===== src/rtl/core_rst_seq_pkg.sv =====
// Shared types and constants for the core reset sequencer.
// Optional lock-loss glitch filter is enabled by defining RST_SEQ_LOCK_FILTER_EN.
package core_rst_seq_pkg;

   typedef enum logic [1:0] {
      WAIT_LOCK = 2'b00,
      HOLD      = 2'b01,
      RUN       = 2'b10
   } rst_seq_state_e;

   localparam int LOCK_FILTER_LEN = 4;
   localparam int SYNC_STAGES     = 2;

endpackage


===== src/rtl/rst_sw_debouncer.sv =====
// Board reset switch conditioner: 2-FF synchronizer followed by a stability counter
// that moves the output level only after DEBOUNCE_CYCLES consecutive differing samples.
module rst_sw_debouncer
   import core_rst_seq_pkg::*;
#(
   parameter int DEBOUNCE_CYCLES = 1024
) (
   input  logic i_clk,
   input  logic i_rst_n,
   input  logic i_sw,
   output logic o_sw_db
);

   localparam int             CW   = (DEBOUNCE_CYCLES > 1) ? $clog2(DEBOUNCE_CYCLES) : 1;
   localparam logic [CW-1:0]  LAST = CW'(DEBOUNCE_CYCLES - 1);

   logic [SYNC_STAGES-1:0] r_sync;
   logic                   r_db;
   logic [CW-1:0]          r_cnt;
   logic                   w_sw_s;

   assign w_sw_s  = r_sync[SYNC_STAGES-1];
   assign o_sw_db = r_db;

   always_ff @(posedge i_clk or negedge i_rst_n) begin
      if (!i_rst_n) r_sync <= '0;
      else          r_sync <= {r_sync[SYNC_STAGES-2:0], i_sw};
   end

   // Any sample agreeing with the current level restarts the stability window.
   always_ff @(posedge i_clk or negedge i_rst_n) begin
      if (!i_rst_n) begin
         r_db  <= 1'b0;
         r_cnt <= '0;
      end else if (w_sw_s == r_db) begin
         r_cnt <= '0;
      end else if (r_cnt == LAST) begin
         r_db  <= w_sw_s;
         r_cnt <= '0;
      end else begin
         r_cnt <= r_cnt + CW'(1);
      end
   end

endmodule


===== src/rtl/core_rst_sequencer.sv =====
// Core reset sequencer: gates core reset on MMCM lock and debounced switch, counts re-assertions.
// Define RST_SEQ_LOCK_FILTER_EN to ignore lock glitches shorter than LOCK_FILTER_LEN cycles.
module core_rst_sequencer
   import core_rst_seq_pkg::*;
#(
   parameter int HOLD_CYCLES     = 16,
   parameter int DEBOUNCE_CYCLES = 1024,
   parameter int CNT_W           = 8
) (
   input  logic             clk_core_slow_i,
   input  logic             rst_n_i,
   input  logic             mmcm_locked_i,
   input  logic             rst_sw_i,
   output logic             rst_core_o,
   output logic             core_ready_o,
   output logic [CNT_W-1:0] rst_event_cnt_o,
   output logic [1:0]       state_o
);

   localparam int                HOLD_W    = (HOLD_CYCLES > 1) ? $clog2(HOLD_CYCLES) : 1;
   localparam logic [HOLD_W-1:0] HOLD_LAST = HOLD_W'(HOLD_CYCLES - 1);

   logic [SYNC_STAGES-1:0] r_rst_sync;
   logic [SYNC_STAGES-1:0] r_lock_sync;
   logic                   w_rst_n;
   logic                   w_lock_sync;
   logic                   w_lock_lost;
   logic                   w_sw_db;

   rst_seq_state_e    r_state;
   rst_seq_state_e    w_state_nxt;
   logic [HOLD_W-1:0] r_hold_cnt;
   logic [HOLD_W-1:0] w_hold_nxt;
   logic [CNT_W-1:0]  r_evt_cnt;
   logic              w_event;
   logic              r_rst_core;

   // Internal reset asserts with rst_n_i and releases on the second clock after it.
   always_ff @(posedge clk_core_slow_i or negedge rst_n_i) begin
      if (!rst_n_i) r_rst_sync <= '0;
      else          r_rst_sync <= {r_rst_sync[SYNC_STAGES-2:0], 1'b1};
   end
   assign w_rst_n = r_rst_sync[SYNC_STAGES-1];

   always_ff @(posedge clk_core_slow_i or negedge rst_n_i) begin
      if (!rst_n_i) r_lock_sync <= '0;
      else          r_lock_sync <= {r_lock_sync[SYNC_STAGES-2:0], mmcm_locked_i};
   end
   assign w_lock_sync = r_lock_sync[SYNC_STAGES-1];

`ifdef RST_SEQ_LOCK_FILTER_EN
   localparam int            LF_W    = $clog2(LOCK_FILTER_LEN);
   localparam logic [LF_W-1:0] LF_LAST = LF_W'(LOCK_FILTER_LEN - 1);

   logic [LF_W-1:0] r_low_cnt;

   always_ff @(posedge clk_core_slow_i or negedge w_rst_n) begin
      if (!w_rst_n)                r_low_cnt <= '0;
      else if (w_lock_sync)        r_low_cnt <= '0;
      else if (r_low_cnt != LF_LAST) r_low_cnt <= r_low_cnt + LF_W'(1);
   end

   // The current low sample plus LOCK_FILTER_LEN-1 earlier ones make a real loss.
   assign w_lock_lost = !w_lock_sync && (r_low_cnt == LF_LAST);
`else
   assign w_lock_lost = !w_lock_sync;
`endif

   rst_sw_debouncer #(
      .DEBOUNCE_CYCLES (DEBOUNCE_CYCLES)
   ) u_sw_db (
      .i_clk   (clk_core_slow_i),
      .i_rst_n (w_rst_n),
      .i_sw    (rst_sw_i),
      .o_sw_db (w_sw_db)
   );

   always_comb begin
      w_state_nxt = r_state;
      w_hold_nxt  = r_hold_cnt;
      w_event     = 1'b0;
      case (r_state)
         WAIT_LOCK: begin
            if (w_lock_sync) begin
               w_state_nxt = HOLD;
               w_hold_nxt  = '0;
            end
         end
         HOLD: begin
            if (w_lock_lost) begin
               w_state_nxt = WAIT_LOCK;
               w_hold_nxt  = '0;
            end else if (w_sw_db) begin
               w_hold_nxt  = '0;
            end else if (r_hold_cnt == HOLD_LAST) begin
               w_state_nxt = RUN;
               w_hold_nxt  = '0;
            end else begin
               w_hold_nxt  = r_hold_cnt + HOLD_W'(1);
            end
         end
         RUN: begin
            // Simultaneous lock loss and switch press is a single event.
            if (w_lock_lost || w_sw_db) begin
               w_state_nxt = HOLD;
               w_hold_nxt  = '0;
               w_event     = 1'b1;
            end
         end
         default: begin
            w_state_nxt = WAIT_LOCK;
            w_hold_nxt  = '0;
         end
      endcase
   end

   always_ff @(posedge clk_core_slow_i or negedge w_rst_n) begin
      if (!w_rst_n) begin
         r_state    <= WAIT_LOCK;
         r_hold_cnt <= '0;
         r_evt_cnt  <= '0;
         r_rst_core <= 1'b1;
      end else begin
         r_state    <= w_state_nxt;
         r_hold_cnt <= w_hold_nxt;
         r_rst_core <= (w_state_nxt != RUN);
         if (w_event && (r_evt_cnt != '1)) r_evt_cnt <= r_evt_cnt + CNT_W'(1);
      end
   end

   assign rst_core_o      = r_rst_core;
   assign core_ready_o    = (r_state == RUN);
   assign rst_event_cnt_o = r_evt_cnt;
   assign state_o         = r_state;

endmodule

===== config.mk =====
export PLATFORM = asap7
export DESIGN_NAME = core_rst_sequencer
export DESIGN_NICKNAME = d
export VERILOG_FILES = /design/src/rtl/core_rst_seq_pkg.sv /design/src/rtl/rst_sw_debouncer.sv /design/src/rtl/core_rst_sequencer.sv
export SDC_FILE = /design/constraint.sdc
export NUM_CORES = 1
export LEC_CHECK = 0
export BUFFER_PORTS_ARGS = -buffer_cell BUFx2_ASAP7_75t_R
export CAP_MARGIN = 15
export CORE_MARGIN = 1
export CORE_UTILIZATION = 60
export CORNER = BC
export CTS_BUF_LIST = BUFx4_ASAP7_75t_R
export CTS_CLUSTER_SIZE = 14
export DETAILED_ROUTE_END_ITERATION = 12
export GPL_TIMING_DRIVEN = 0
export PLACE_DENSITY = 0.87
export SLEW_MARGIN = 20
export SYNTH_ARGS = -nofsm -noshare
export SYNTH_HDL_FRONTEND = slang
export SYNTH_SLANG_ARGS = --single-unit
export TNS_END_PERCENT = 20

===== constraint.sdc =====
# times in ps, capacitances in fF
create_clock -name clk_core_slow_i -period 260 [get_ports clk_core_slow_i]
set_clock_uncertainty 15 [all_clocks]
set_input_delay 39 -clock clk_core_slow_i [delete_from_list [all_inputs] [get_ports clk_core_slow_i]]
set_output_delay 39 -clock clk_core_slow_i [all_outputs]
set_load 5 [all_outputs]

# After elaboration in Yosys (flattened, before gate mapping)
# Cells that the tools add are included.
[classes]
muxes = 16
reduce_logical = 6
n_eq_ne = 9
n_bitwise = 1
n_addsub = 3
[ops]
columns = ["cell", "count"]
rows = [
  ["10-bit two-way mux", 2],
  ["4-bit two-way mux", 5],
  ["4-bit case mux with 3 select lines", 1],
  ["10-bit by 1-bit adder with 10-bit output, second input constant", 1],
  ["10-bit equality test, second input constant", 1],
  ["2-bit two-way mux", 5],
  ["8-bit by 1-bit adder with 8-bit output, second input constant", 1],
  ["8-bit != test, second input constant", 1],
  ["2-bit case mux with 3 select lines", 1],
  ["4-bit by 1-bit adder with 4-bit output, second input constant", 1],
  ["4-bit equality test, second input constant", 1],
  ["2-bit != test, second input constant", 2],
  ["2-bit AND reduction", 2],
  ["2-bit by 1-bit equality test with 1-bit output, second input constant", 1],
  ["2-bit equality test, second input constant", 1],
  ["2-bit zero test", 1],
  ["1-bit two-way mux", 2],
  ["2-bit by 1-bit != test with 1-bit output, second input constant", 1],
  ["1-bit equality test", 1],
  ["1-bit logical AND", 1],
  ["1-bit zero test", 1],
  ["1-bit logical OR", 1],
  ["1-bit inverter", 1],
]
[word_totals]
register_bits = 32
elab_cells = 44

# Longest topological paths before layout
# Gate-level depths: netlist of run 1.
[logic_depth]
depth_word = 6
mapped_depth = 4

# Cells and area by module
# From an unflattened synthesis of run 1, not the netlist that was laid out.
[hier_totals]
hier_cells = 139
area_unflattened_um2 = 21.899
[modules_own_cells]
columns = ["module", "cells_each", "area_each_um2", "instances"]
rows = [
  ["core_rst_sequencer", 90, 13.137, 1],
  ["rst_sw_debouncer", 49, 8.763, 1],
]

# Worst setup path before layout of run 1
# No wires, ideal clock.
[synth_timing]
kind = "flip-flop to flip-flop"
from = "reg u_sw_db.r_cnt[1]"
to = "reg u_sw_db.r_cnt[9]"
path_stages_with_launch = 5
slack_ps = 50.2
synth_period_minus_slack_ps = 209.8
arrival_time_ps = 180.3
setup_ps = 14.6
cell_sequence = "DFFASRHQNx1 -> OR5x1 -> OR5x1 -> XOR2x2 -> AND2x4"
[synth_via]
elab_chain_cells = 3
word_cells_on_any_way = 4
cone_classes = "add/sub (1); eq/ne (1); mux (2)"
[synth_rtl]
columns = ["element", "line", "source"]
rows = [
  ["from (decl)", "rst_sw_debouncer.sv:19", "logic [CW-1:0] r_cnt;"],
  ["from (signal assigned)", "rst_sw_debouncer.sv:41", "r_cnt <= r_cnt + CW'(1);"],
  ["10-bit by 1-bit adder with 10-bit output or 10-bit equality test (tied branches)", "rst_sw_debouncer.sv:41, rst_sw_debouncer.sv:37", ""],
  ["10-bit two-way mux (*)", "rst_sw_debouncer.sv:37", "end else if (r_cnt == LAST) begin"],
  ["10-bit two-way mux (*)", "rst_sw_debouncer.sv:35", "end else if (w_sw_s == r_db) begin"],
]
# Every way passes the cells marked *; elsewhere a longest branch is shown, timed or not.
# A chain may end at the register's enable or synchronous reset.

# Worst setup path after layout of run 1
[layout_timing]
from = "reg u_sw_db.r_cnt[0]"
to = "reg u_sw_db.r_cnt[9]"
# Same word-level chain as after synthesis.

==> metrics.yaml, run 1 <==
htree_levels: 2
use_m4_pct: 3.21
port-buffer-count: 15
first_global_vias: 1369
die_area_sq_um: 64.2
rows: 21
vias: 1443
clk_latency_ps: 40
required_ps: 271
critPathMaxFanout: 6
avgSynthCellArea_sq_um: 0.158
cts_buffer_depth: 2
min_period_ps: 224
cts_tree: "done"
setup_viol: 0
fin_util_pct: 78.8
ir_drop_mv: 3.28
grt_max_degree: 29
start_util_pct: 64.4
place_ws_ps: 40.9
cellLeakagePower_uw: 0.0117
core_sq_um: 33.7
grt_pass1_wl_um: 559
use_m3_pct: 14.7
ys_seq_elements: 32
final_common_cell: "TIEHIx1"
setup_slack_ps: 36.4
use_m2_pct: 12.5
dr.pass1.iters: 4
rsz0062_at_grt: "false"
hpwl_um: 247
clk_pin_slew_ps: 14
place_congestion: 0.491
cap_violations: 0
cts-buffers-inserted: 5
synth_cell_types: 23
wirelength_um: 328
cts.sinks: 32
fin_nets: 202
setup_tns_ps: 0
finalPower_uw: 258
io_pins: 16
grt_use_total_pct: 6.61
fin_crit_sh_pct: 86.0
cts_setup_buffers: 0
ant_nets: 0
crit_arrival_ps: 235
cts.repair.resized: 0
ys_warn_count: 1
syn_inst: 137
final_area_sq_um: 26.5
cts_root_buf: "BUFx4"
dpl_cell_area_sq_um: 25.4
final_hold_viol_count: 0
p_clk_share_pct: 41.5
synth_seq_area_share_pct: 56.0
top_usage_layer: "M3"
fmax_mhz: 4470
crit_path_end_kind: "flip-flop"
slew_viol_final: 0
start_kind: "flip-flop"
drive_above_1_share_pct: 27.8
post-synth-top-area-cell: "DFFASRHQNx1"
p_comb_share_pct: 9.7
whs_path_depth: 3
syn_to_final_growth_pct: 22.4
via_per_inst: 6.01
status: "finished, final reports clean"
yosys-top-cells-area: "DFFASRHQNx1 56%, INVx1 4.6%, AND3x1 4.0%, OR3x1 3.2%, XNOR2x2 3.0%"
overflow: 0
slew_headroom_pct: 47.5
wl_per_cell_um: 1.37
r2r.worst_path.cells: 4
die_h_um: 8.01
drtIter0Drc: 29
final_cell_mix: "33 x TIEHIx1, 32 x DFFASRHQNx1, 23 x INVx1"
syn_area_sq_um: 21.7
worst_slew_pin_slew_ps: 168
p_sw_uw: 78.8
worstSetupPathType: "reg2reg"
holdCritPathClass: "in2reg"
p_seq_share_pct: 48.8
power.internal_uw: 179
switching_share_pct: 30.5
antennaDiodeCount: 0
die_w_um: 8.01
synth_top_area_share_pct: 56.0
drc_errors: 0
p_per_area_nw_per_um2: 9720
[logic make-up after synthesis]
kind of cell | Yosys count | share of synthesized area (%)
AO/OA/AOI/OAI | 22 | 11.6
XOR/XNOR | 7 | 5.18
buffers and inverters | 23 | 4.64
flip-flops | 32 | 56.0
other | 1 | 0.202
AND/OR/NAND/NOR | 52 | 22.4
[cell usage after synthesis, drive strengths merged]
| cell type | count |
|---|---|
| AND2 | 6 |
| AND3 | 10 |
| AND4 | 3 |
| AND5 | 1 |
| AO21 | 6 |
| AO211 | 1 |
| AO221 | 3 |
| AOI21 | 3 |
| DFFASRHQN | 32 |
| INV | 23 |
| NAND2 | 7 |
| NOR2 | 3 |
| OA21 | 5 |
| OA211 | 2 |
| OAI21 | 2 |
| OR2 | 5 |
| OR3 | 8 |
| OR4 | 6 |
| OR5 | 3 |
| TIEHI | 1 |
| XNOR2 | 4 |
| XOR2 | 3 |
[cell type report]
type / instances / area [sq um]
Clock buffer: 5 / 0.510
Clock inverter: 2 / 0.117
Fill cell: 155 / 7.14
Inverter: 23 / 1.01
Multi-Input combinational cell: 81 / 8.50
Sequential cell: 32 / 12.1
Tap cell: 42 / 1.22
Tie cell: 33 / 1.44
Timing Repair Buffer: 22 / 1.60
[worst paths after layout]
check                                              end  slack (ps)                       start
setup / recovery            u_sw_db.r_cnt[9]$_DFF_PN0_          36  u_sw_db.r_cnt[0]$_DFF_PN0_
hold / removal             u_sw_db.r_sync[0]$_DFF_PN0_           6                    rst_sw_i
setup reg to reg            u_sw_db.r_cnt[9]$_DFF_PN0_          36  u_sw_db.r_cnt[0]$_DFF_PN0_
hold reg to reg               r_lock_sync[1]$_DFF_PN0_          15    r_lock_sync[0]$_DFF_PN0_
max in group asynchronous         rst_core_o$_DFF_PN1_         112     r_rst_sync[1]$_DFF_PN0_
min in group asynchronous      r_rst_sync[0]$_DFF_PN0_          11                     rst_n_i
[state kept, by name, indices dropped and copies added (netlist names)]
register / count
u_sw_db.r_cnt: 10
rst_event_cnt_o: 8
r_hold_cnt: 4
r_lock_sync: 2
r_rst_sync: 2
state_o: 2
u_sw_db.r_sync: 2
rst_core_o: 1
u_sw_db.o_sw_db: 1
[worst max-delay path: stages (launching register included)]
cell	delay, ps
DFFASRHQNx1	55
OR5x1	47
OR5x1	47
XOR2x2	30
AND2x4	13
[per-layer routing]
metal,routed length [um],part of all wire [%],vias up
M4,31,9.5,12
M1,-,-,553
M6,0,0,0
M7,0,0,-
M3,178,54,90
M2,110,34,788
M5,7,2.1,0
[through the flow]
stage          instances  hold slack (ps)
2_1_floorplan        169             7.10
3_3_place_gp         226             16.1
3_5_place_dp         226             16.4
4_1_cts              240             5.48
5_1_grt              240             4.53
6_report             240             6.10
[repair_timing]
action                                  CTS  global route
endpoints found under the hold margin     6             0
endpoints found under the setup margin    0             0
hold buffers                              7             0
[power groups by stage]
| stage | Sequential, uW | Clock [uW] | Combinational (uW) |
|---|---|---|---|
| after floorplan | 128 | 0 | 19.3 |
| after global placement | 129 | 0 | 22.1 |
| after detailed placement | 129 | 0 | 22.5 |
| after CTS | 126 | 109 | 24.8 |
| after global routing | 126 | 114 | 26.3 |
| final | 126 | 107 | 25.1 |
(Power assumes the default switching activity.)
==> run 2, diff against run 1 <==
==> constraint.sdc (replaced) <==
# times in ps, capacitances in fF
create_clock -name clk_core_slow_i -period 260 [get_ports clk_core_slow_i]
set_clock_uncertainty 15 [all_clocks]
set_input_delay 13 -clock clk_core_slow_i [delete_from_list [all_inputs] [get_ports clk_core_slow_i]]
set_output_delay 13 -clock clk_core_slow_i [all_outputs]
set_load 5 [all_outputs]
==> run 2 against run 1 <==
Effect of this change: global-route usage grew 0.16 points; sequential share of layout area is 0.74 points lower; total power increased by 0.97%; largest cell class unchanged; final cell count is 2.5% higher; critical endpoint unchanged; via count rose by 2.4%; highest routed layer unchanged; clock power is essentially flat; core utilization grew 1.3 points; fmax is essentially flat.
==> metrics.yaml, run 2 (synthesized netlist as in run 1, its figures left out) <==
status: "finished, final reports clean"
die_area_sq_um: 64.2
first_global_vias: 1410
grt_use_total_pct: 6.77
r2r-start: "u_sw_db.r_cnt[0]$_DFF_PN0_"
die_w_um: 8.01
fin_nets: 208
whs_path_depth: 5
wl_m4_um: 31
top_register: "u_sw_db.r_cnt"
fmax_mhz: 4470
cellLeakagePower_uw: 0.0120
slew_viol_final: 0
finalPower_uw: 260
cts_tree: "done"
dpl.cell_count: 226
vias: 1477
htree_levels: 2
dr.pass1.iters: 4
start_kind: "flip-flop"
reg2reg_slack_ps: 36
core_sq_um: 33.7
worstSetupPathType: "reg2reg"
start_util_pct: 64.4
slew_headroom_pct: 47.5
syn_to_final_growth_pct: 24.4
die_h_um: 8.01
cts_buffer_depth: 2
rows: 21
final_hold_viol_count: 0
cp_common_cell: "OR5x1"
r2r_end: "u_sw_db.r_cnt[9]$_DFF_PN0_"
drt-m2-wl_um: 112
cts-buffers-inserted: 5
setup_slack_ps: 36.5
holdCritPathClass: "in2reg"
place_ws_ps: 40.9
clk_pin_slew_ps: 14
drtIter0Drc: 33
r2r.worst_path.cells: 4
fin_crit_sh_pct: 86.0
cts.sinks: 32
port-buffer-count: 15
min_period_ps: 224
wl_m3_um: 185
instances_no_fill: 246
grt_pass1_wl_um: 570
required_ps: 272
ant_nets: 0
drive_above_1_share_pct: 29.9
p_per_area_nw_per_um2: 9650
slowest_delay_ps: 55
cap_violations: 0
critPathMaxFanout: 6
setup_tns_ps: 0
via_per_inst: 6.00
worst_slew_pin_slew_ps: 168
final_area_sq_um: 27.0
drc_errors: 0
place_congestion: 0.491
grt_max_degree: 29
ir_drop_mv: 3.30
crit_path_end_kind: "flip-flop"
setup_viol: 0
wl_per_cell_um: 1.37
overflow: 0
crit_arrival_ps: 235
rsz0062_at_grt: "false"
hold_path_end: "u_sw_db.r_sync[0]$_DFF_PN0_"
final_common_cell: "TIEHIx1"
hpwl_um: 247
crit_start: "u_sw_db.r_cnt[0]$_DFF_PN0_"
final_cell_mix: "33 x TIEHIx1, 32 x DFFASRHQNx1, 28 x BUFx2"
cts_root_buf: "BUFx4"
slowest_stage: "DFFASRHQNx1"
cts_setup_buffers: 0
antennaDiodeCount: 0
wirelength_um: 338
clk_latency_ps: 40
dpl_cell_area_sq_um: 25.4
holdCritStartpoint: "rst_sw_i"
largest_reg_flops: 10
io_pins: 16
path_cells: "OR5x1 -> OR5x1 -> XOR2x2 -> AND2x4"
==> run 2: final cells by class <==
| class | instances | area [sq um] |
|---|---|---|
| Clock buffer | 5 | 0.510 |
| Clock inverter | 2 | 0.117 |
| Fill cell | 155 | 6.71 |
| Inverter | 23 | 1.01 |
| Multi-Input combinational cell | 81 | 8.50 |
| Sequential cell | 32 | 12.1 |
| Tap cell | 42 | 1.22 |
| Tie cell | 33 | 1.44 |
| Timing Repair Buffer | 28 | 2.04 |
==> run 2: layer usage <==
metal | track usage [%] | vias to the layer above | part of all wire, %
M7 | 0 | - | 0
M1 | - | 565 | -
M3 | 15.3 | 89 | 55
M6 | 0 | 0 | 0
M5 | 1.97 | 0 | 2.4
M4 | 3.27 | 14 | 9.2
M2 | 12.4 | 809 | 33
==> run 2: how the worst max path moves through the flow <==
stage                                       endpoint  slack [ps]  cells after the start
final                     u_sw_db.r_cnt[9]$_DFF_PN0_          36                      4
after global routing      u_sw_db.r_cnt[9]$_DFF_PN0_          33                      4
after CTS                 u_sw_db.r_cnt[9]$_DFF_PN0_          39                      4
after detailed placement  u_sw_db.r_cnt[9]$_DFF_PN0_          41                      4
after global placement    u_sw_db.r_cnt[9]$_DFF_PN0_          45                      4
after floorplan           u_sw_db.r_cnt[9]$_DFF_PN0_          50                      4
==> run 2: what timing repair did <==
action / CTS / global route
hold endpoints to repair: 6 / 0
endpoints found under the setup margin: 0 / 0
resized for setup: 0 / 0
hold buffers: 13 / 0
==> run 2: critical path: cells and delay by family (launching register included) <==
kind,cells,cell delay [ps]
XOR/XNOR,1,30
AND/OR/NAND/NOR,3,108
flip-flops,1,55
==> run 2: power by group <==
group / switching, uW / internal, uW / total (uW) / leakage [uW]
clock: 58.9 / 48.4 / 107 / 0.000446
sequential: 5.18 / 121 / 126 / 0.00339
combinational: 15.7 / 11.5 / 27.2 / 0.00812
total: 79.8 / 181 / 260 / 0.0120
==> run 2: metrics by stage <==
step                      hold slack (ps)  utilization (%)
after CTS                            3.17             80.1
after detailed placement            -3.77             75.4
after global routing                 2.98             80.1
after global placement              -5.14             75.4
after floorplan                     -18.9                -
final                                4.26             80.1
